==> src/rtl/stack_exec_unit_pkg.sv <==
// Shared definitions for the stack CPU operand-stack execution engine:
// opcodes, FSM states, error codes and small decode helpers.
package stack_exec_unit_pkg;

  localparam int OPCODE_W = 5;

  typedef enum logic [OPCODE_W-1:0] {
    OP_PUSH_IMM = 5'b00000,
    OP_ADD      = 5'b00001,
    OP_SUB      = 5'b00010,
    OP_MUL      = 5'b00011,
    OP_DIV      = 5'b00100,
    OP_MOD      = 5'b00101,
    OP_AND      = 5'b00110,
    OP_OR       = 5'b00111,
    OP_INVERT   = 5'b01000,
    OP_DUP      = 5'b01001,
    OP_SWAP     = 5'b01010,
    OP_DROP     = 5'b01011,
    OP_HALT     = 5'b11111
  } opcode_t;

  typedef enum logic [2:0] {
    S_FETCH,
    S_DECODE,
    S_POP2,
    S_POP1,
    S_PUSH,
    S_PUSH2,
    S_HALTED,
    S_ERROR
  } state_t;

  typedef enum logic [2:0] {
    ERR_NONE      = 3'b000,
    ERR_UNDERFLOW = 3'b001,
    ERR_OVERFLOW  = 3'b010,
    ERR_DIV0      = 3'b011,
    ERR_ILLEGAL   = 3'b100
  } err_t;

  function automatic logic is_legal(input logic [OPCODE_W-1:0] code);
    return (code <= 5'b01011) || (code == 5'b11111);
  endfunction

  function automatic logic [1:0] operands_needed(input opcode_t op);
    case (op)
      OP_PUSH_IMM, OP_HALT:         return 2'd0;
      OP_INVERT, OP_DUP, OP_DROP:   return 2'd1;
      default:                      return 2'd2;
    endcase
  endfunction

endpackage

==> src/rtl/stack_exec_unit_alu.sv <==
// Combinational ALU for the stack engine: result = A op B (INVERT uses B only).
module stack_alu
  import stack_exec_unit_pkg::*;
#(
  parameter int DATA_WIDTH = 32
) (
  input  logic [OPCODE_W-1:0]   op,
  input  logic [DATA_WIDTH-1:0] a,
  input  logic [DATA_WIDTH-1:0] b,
  output logic [DATA_WIDTH-1:0] result
);

  always_comb begin
    result = '0;
    case (opcode_t'(op))
      OP_ADD:    result = a + b;
      OP_SUB:    result = a - b;
      OP_MUL:    result = a * b;
      // zero divisor never reaches here legally; force a defined value anyway
      OP_DIV:    result = (b == '0) ? '0 : a / b;
      OP_MOD:    result = (b == '0) ? '0 : a % b;
      OP_AND:    result = a & b;
      OP_OR:     result = a | b;
      OP_INVERT: result = ~b;
      default:   result = '0;
    endcase
  end

endmodule

==> src/rtl/stack_exec_unit.sv <==
// Operand-stack execution engine: accepts instructions over valid/ready and
// executes them with a multi-cycle FSM, with sticky halt and error status.
module stack_exec_unit
  import stack_exec_unit_pkg::*;
#(
  parameter int DATA_WIDTH  = 32,
  parameter int STACK_DEPTH = 16,
  parameter int INSTR_WIDTH = 16,
  parameter int IMM_WIDTH   = INSTR_WIDTH - 5,
  parameter int DEPTH_W     = $clog2(STACK_DEPTH + 1)
) (
  input  logic                   clk,
  input  logic                   reset,
  input  logic [INSTR_WIDTH-1:0] instr_i,
  input  logic                   instr_valid,
  output logic                   instr_ready,
  output logic                   instr_done,
  output logic [DATA_WIDTH-1:0]  tos,
  output logic [DEPTH_W-1:0]     depth,
  output logic                   busy,
  output logic                   halted,
  output logic                   error,
  output logic [2:0]             err_code
);

  localparam int PTR_W = $clog2(STACK_DEPTH);

  logic [DATA_WIDTH-1:0]  stack [STACK_DEPTH];
  logic [DEPTH_W-1:0]     depth_q;
  state_t                 state;
  err_t                   err_q, dec_err;
  logic [INSTR_WIDTH-1:0] instr_q;
  logic [DATA_WIDTH-1:0]  opa, opb, alu_res, imm_ext;
  logic [PTR_W-1:0]       top_idx, nos_idx, push_idx;
  logic [OPCODE_W-1:0]    op_bits;
  logic [IMM_WIDTH-1:0]   imm;
  opcode_t                op;

  assign op_bits  = instr_q[INSTR_WIDTH-1 -: OPCODE_W];
  assign op       = opcode_t'(op_bits);
  assign imm      = instr_q[IMM_WIDTH-1:0];
  assign imm_ext  = DATA_WIDTH'($signed(imm));
  assign top_idx  = PTR_W'(depth_q - DEPTH_W'(1));
  assign nos_idx  = PTR_W'(depth_q - DEPTH_W'(2));
  assign push_idx = PTR_W'(depth_q);

  stack_alu #(.DATA_WIDTH(DATA_WIDTH)) u_alu (
    .op     (op_bits),
    .a      (opa),
    .b      (opb),
    .result (alu_res)
  );

  // All checks resolve in DECODE so a faulting instruction never touches the stack.
  always_comb begin
    dec_err = ERR_NONE;
    if (!is_legal(op_bits))
      dec_err = ERR_ILLEGAL;
    else if (depth_q < DEPTH_W'(operands_needed(op)))
      dec_err = ERR_UNDERFLOW;
    else if ((op == OP_PUSH_IMM || op == OP_DUP) && depth_q == DEPTH_W'(STACK_DEPTH))
      dec_err = ERR_OVERFLOW;
    else if ((op == OP_DIV || op == OP_MOD) && stack[top_idx] == '0)
      dec_err = ERR_DIV0;
  end

  always_ff @(posedge clk) begin
    if (reset) begin
      state      <= S_FETCH;
      depth_q    <= '0;
      err_q      <= ERR_NONE;
      instr_done <= 1'b0;
      instr_q    <= '0;
      opa        <= '0;
      opb        <= '0;
    end else begin
      instr_done <= 1'b0;
      case (state)
        S_FETCH: begin
          if (instr_valid) begin
            instr_q <= instr_i;
            state   <= S_DECODE;
          end
        end
        S_DECODE: begin
          if (dec_err != ERR_NONE) begin
            err_q <= dec_err;
            state <= S_ERROR;
          end else begin
            case (op)
              OP_PUSH_IMM, OP_DUP: begin
                state      <= S_PUSH;
                instr_done <= 1'b1;
              end
              OP_DROP: begin
                state      <= S_POP1;
                instr_done <= 1'b1;
              end
              OP_INVERT: state <= S_POP1;
              OP_HALT:   state <= S_HALTED;
              default:   state <= S_POP2;
            endcase
          end
        end
        S_POP2: begin
          opa   <= stack[nos_idx];
          state <= S_POP1;
        end
        S_POP1: begin
          if (op == OP_DROP) begin
            depth_q <= depth_q - DEPTH_W'(1);
            state   <= S_FETCH;
          end else begin
            opb        <= stack[top_idx];
            state      <= S_PUSH;
            instr_done <= (op != OP_SWAP);
          end
        end
        S_PUSH: begin
          state <= S_FETCH;
          case (op)
            OP_PUSH_IMM: begin
              stack[push_idx] <= imm_ext;
              depth_q         <= depth_q + DEPTH_W'(1);
            end
            OP_DUP: begin
              stack[push_idx] <= stack[top_idx];
              depth_q         <= depth_q + DEPTH_W'(1);
            end
            OP_INVERT: stack[top_idx] <= alu_res;
            OP_SWAP: begin
              stack[nos_idx] <= opb;
              state          <= S_PUSH2;
              instr_done     <= 1'b1;
            end
            default: begin
              stack[nos_idx] <= alu_res;
              depth_q        <= depth_q - DEPTH_W'(1);
            end
          endcase
        end
        S_PUSH2: begin
          stack[top_idx] <= opa;
          state          <= S_FETCH;
        end
        default: state <= state;
      endcase
    end
  end

  assign instr_ready = (state == S_FETCH);
  assign busy        = !(state == S_FETCH || state == S_HALTED || state == S_ERROR);
  assign halted      = (state == S_HALTED);
  assign error       = (state == S_ERROR);
  assign err_code    = err_q;
  assign depth       = depth_q;
  assign tos         = (depth_q == '0) ? '0 : stack[top_idx];

endmodule

==> config.mk <==
export PLATFORM = asap7
export DESIGN_NAME = stack_exec_unit
export DESIGN_NICKNAME = d
export VERILOG_FILES = /design/src/rtl/stack_exec_unit_pkg.sv /design/src/rtl/stack_exec_unit_alu.sv /design/src/rtl/stack_exec_unit.sv
export SDC_FILE = /design/constraint.sdc
export NUM_CORES = 2
export LEC_CHECK = 0
export ABC_AREA = 1
export BUFFER_PORTS_ARGS = -buffer_cell BUFx3_ASAP7_75t_R
export CAP_MARGIN = 15
export CORE_ASPECT_RATIO = 1.5
export CORE_MARGIN = 2
export CORE_UTILIZATION = 64
export CORNER = BC
export CTS_BUF_LIST = BUFx4_ASAP7_75t_R BUFx8_ASAP7_75t_R
export DETAILED_ROUTE_END_ITERATION = 10
export MAX_ROUTING_LAYER = M5
export PLACE_DENSITY = 0.83
export SYNTH_ARGS = -nofsm -noshare
export SYNTH_HDL_FRONTEND = slang
export SYNTH_SLANG_ARGS = --single-unit
==> constraint.sdc <==
# times in ps, capacitances in fF
create_clock -name clk -period 9750 [get_ports clk]
set_input_delay 487.5 -clock clk [delete_from_list [all_inputs] [get_ports clk]]
set_output_delay 487.5 -clock clk [all_outputs]
set_load 3 [all_outputs]
==> qor.tcl <==
set qor(drt_first_iter_violations) 2927
set qor(die_w_um) 47.3
set qor(final_weighted_congestion_of_routability_driven_global_placement) 0.819
set qor(timing.rr.end) {stack[4][21]}
set qor(cts.repair.resized) 0
set qor(grt.total_usage_pct) 24.9
set qor(cts_root_buf) {BUFx8_ASAP7_75t_R}
set qor(n_antenna_cell) 0
set qor(synth.yosys.seq_area_share_pct) 9.79
set qor(synth.ff_latch_count) 604
set qor(timing.final.hold_violations) 0
set qor(max_slew.worst_pin.slew_ps) 253
set qor(cts.reportedPaths.clkPinSlew_ps) 14
set qor(regToRegStartpoint) {opb[29]}
set qor(portBuffers) 63
set qor(final.period_utilization_pct) 82.7
set qor(setup_total_negative_slack_ps) 0
set qor(global_route_wire_length_before_repair_mm) 77.6
set qor(synth_ff_type) {DFFHQNx1_ASAP7_75t_R}
set qor(insertion_delay_ps) 77
set qor(synthArstFlopShare_pct) 0
set qor(numCtsBuffers) 58
set qor(core-area_sq_um) 2790
set qor(route.detailed.drc) 0
set qor(worst_path_most_repeated_cell) {NAND2x1_ASAP7_75t_R}
set qor(hpwl_mm) 41.7
set qor(timing_max_transition_violations_final) 0
set qor(floorplan.rows) 239
set qor(via_density_per_instance) 8.66
set qor(synth_fp_nets) 17200
set qor(cp_slowest_stage_delay_ps) 128
set qor(r2r_setup_slack_ps) 1682
set qor(fp.dieH_um) 68.9
set qor(worst_path_dominant_cell_family) {simple AND/OR/NAND/NOR gates}
set qor(cp-end-kind) {flip-flop}
set qor(worstPathMaxFanout) 37
set qor(total_congestion_overflow) 0
set qor(synthesis.yosys.warnings) 1
set qor(wl_per_cell_um) 3.20
set qor(timing.critical_path.slowest_stage_cell) {NAND2x1_ASAP7_75t_R}
set qor(syn-instance-count) 16800
set qor(r2r_cells) 297
set qor(maxClockFrequency_mhz) 124
set qor(tritoncts) {built}
set qor(grt_start_max_net_pins) 75
set qor(setup_repair_after_global_routing_missed_its_margin) {no}
set qor(avg_inst_size_synth_sq_um) 0.107
set qor(drt_first_pass_iters) 6
set qor(detail-route-antenna-nets) 0
set qor(status) {finished, final reports clean}
set qor(ctsHoldBuffers) 0
set qor(worst_hold_startpoint) {stack[12][1]}
set qor(io_pins) 64
set qor(count_of_cells_along_the_worst_hold_path) 3
set qor(cts_setup_buffers) 0
set qor(synth_area_sq_um) 1800
set qor(arrival_ps) 8127
set qor(totalWireLength_mm) 53.9
set qor(die_area_sq_um) 3260
set qor(max_cap_viol_count) 0
set qor(critical_path_depth) 297
set qor(initial_utilization_pct) 64.6
set qor(type_of_the_tightest_min_delay_check) {reg -> reg}
set qor(clockBufferDepth) 3
set qor(critPathLaunchType) {flip-flop}
set qor(worst_slew_margin_relative_to_its_limit_pct) 20.9
set qor(worst-endpoint-required_ps) 9809
set qor(synth_cell_types) 62
set qor(end_of_the_worst_hold_path) {stack[12][1]}
set qor(setup_violations) 0
set qor(worst_clock_skew_ps) 10.0
set qor(timing.final.crit_period_ps) 8068
set qor(final_layout_size_suffix_gt1_share_pct) 17.9
set qor(vias_in_the_first_global_route) 130000
set qor(htree_num_levels) 2
set qor(design.final.nets) 16600
set qor(flow.area_growth_from_synthesis_pct) -1.86
set qor(dr_total_vias) 146000
set qor(cp_bufs_invs) 41
set qor(timing.setup.critical_path_class) {reg -> reg}
set qor(clock_sinks) 604
-- registers in the layout, indices dropped and copies added, names as in the netlist --
name and cells:
err_code 3, stack 512, state 3, instr_q 16, instr_done 1, opb 32, depth 5, opa 32
-- synth_stat cells (367+ instances only) --
| cell type | n | area (sq um) |
|---|---|---|
| OA21x2_ASAP7_75t_R | 367 | 37.5 |
| NAND3x1_ASAP7_75t_R | 420 | 67.4 |
| NOR2x1_ASAP7_75t_R | 2451 | 214 |
| FAx1_ASAP7_75t_R | 419 | 85.5 |
| OAI21x1_ASAP7_75t_R | 1304 | 152 |
| AOI21x1_ASAP7_75t_R | 2084 | 243 |
| INVx1_ASAP7_75t_R | 2681 | 117 |
| DFFHQNx1_ASAP7_75t_R | 604 | 176 |
| XOR2x2_ASAP7_75t_R | 762 | 122 |
| AND2x2_ASAP7_75t_R | 687 | 60.1 |
| BUFx2_ASAP7_75t_R | 547 | 39.9 |
| NAND2x1_ASAP7_75t_R | 1934 | 169 |
| AO21x1_ASAP7_75t_R | 624 | 54.6 |
-- cells by family after synthesis --
kind of cell	count (synthesis)	synth area share, %
simple gates	6177	33.3
compound gates	5015	32.0
buf+inv	3609	12.0
xor+xnor	844	7.52
flops	604	9.79
fa+ha+maj	508	5.40
-- cells in the final DEF (no fill, tap or decap), types with 97 or more instances in the layout --
cell type / n
AND3x1_ASAP7_75t_R: 159
INVx1_ASAP7_75t_R: 2663
NOR2x1_ASAP7_75t_R: 2450
FAx1_ASAP7_75t_R: 419
NOR3x1_ASAP7_75t_R: 174
OAI21x1_ASAP7_75t_R: 1304
OA21x2_ASAP7_75t_R: 367
BUFx3_ASAP7_75t_R: 240
OA22x2_ASAP7_75t_R: 97
NAND3x1_ASAP7_75t_R: 420
AOI21x1_ASAP7_75t_R: 2084
AO21x1_ASAP7_75t_R: 624
XOR2x2_ASAP7_75t_R: 762
AO22x1_ASAP7_75t_R: 145
AND2x2_ASAP7_75t_R: 687
DFFHQNx1_ASAP7_75t_R: 583
NAND2x1_ASAP7_75t_R: 1933
AO221x1_ASAP7_75t_R: 123
-- tightest hold or removal path, cell delays in order, from the launching register on --
cell and delay (ps):
DFFHQNx1_ASAP7_75t_R 35, INVx1_ASAP7_75t_R 9, NOR2x1_ASAP7_75t_R 9, AOI21x1_ASAP7_75t_R 6
-- per-layer routing --
metal / GRT usage, % / wire (um) / vias up
M7: - / 0 / -
M6: - / 0 / 0
M5: 7.52 / 3830 / 0
M4: 3.23 / 7550 / 2083
M3: 45.5 / 29300 / 12900
M2: 35.5 / 13200 / 79200
M1: - / - / 51700
-- through the flow --
step           area (sq um)  util (%)  hold WS (ps)  cells  setup slack, ps
6_report               1770      63.4          46.6  16800             1682
5_1_grt                1770      63.4          47.4  16800             1452
4_1_cts                1770      63.4          46.5  16800             1873
3_5_place_dp           1750      62.8          45.9  16700             1890
3_3_place_gp           1740      62.6          45.3  16700             1862
2_1_floorplan          1800         -          42.8  16800             3968
-- worst max-delay path by stage --
stage | start | endpoint | slack [ps]
final | opb[29] | stack[4][21] | 1682
after global routing | opb[29] | stack[11][22] | 1452
after CTS | opb[29] | stack[11][22] | 1873
after detailed placement | opb[29] | stack[9][14] | 1890
after global placement | opb[29] | stack[12][6] | 1862
after floorplan | opb[1] | stack[10][11] | 3968
-- cell type report --
class	count	area, sq um
Clock buffer	98	15.8
Clock inverter	8	0.919
Fill cell	15000	1020
Inverter	2720	120
Multi-Input combinational cell	12500	1410
Sequential cell	604	177
Tap cell	598	17.4
Timing Repair Buffer	277	28.3
Power is not shown: default switching activity piles up to over one toggle a cycle in this logic, so the estimate is an artifact.
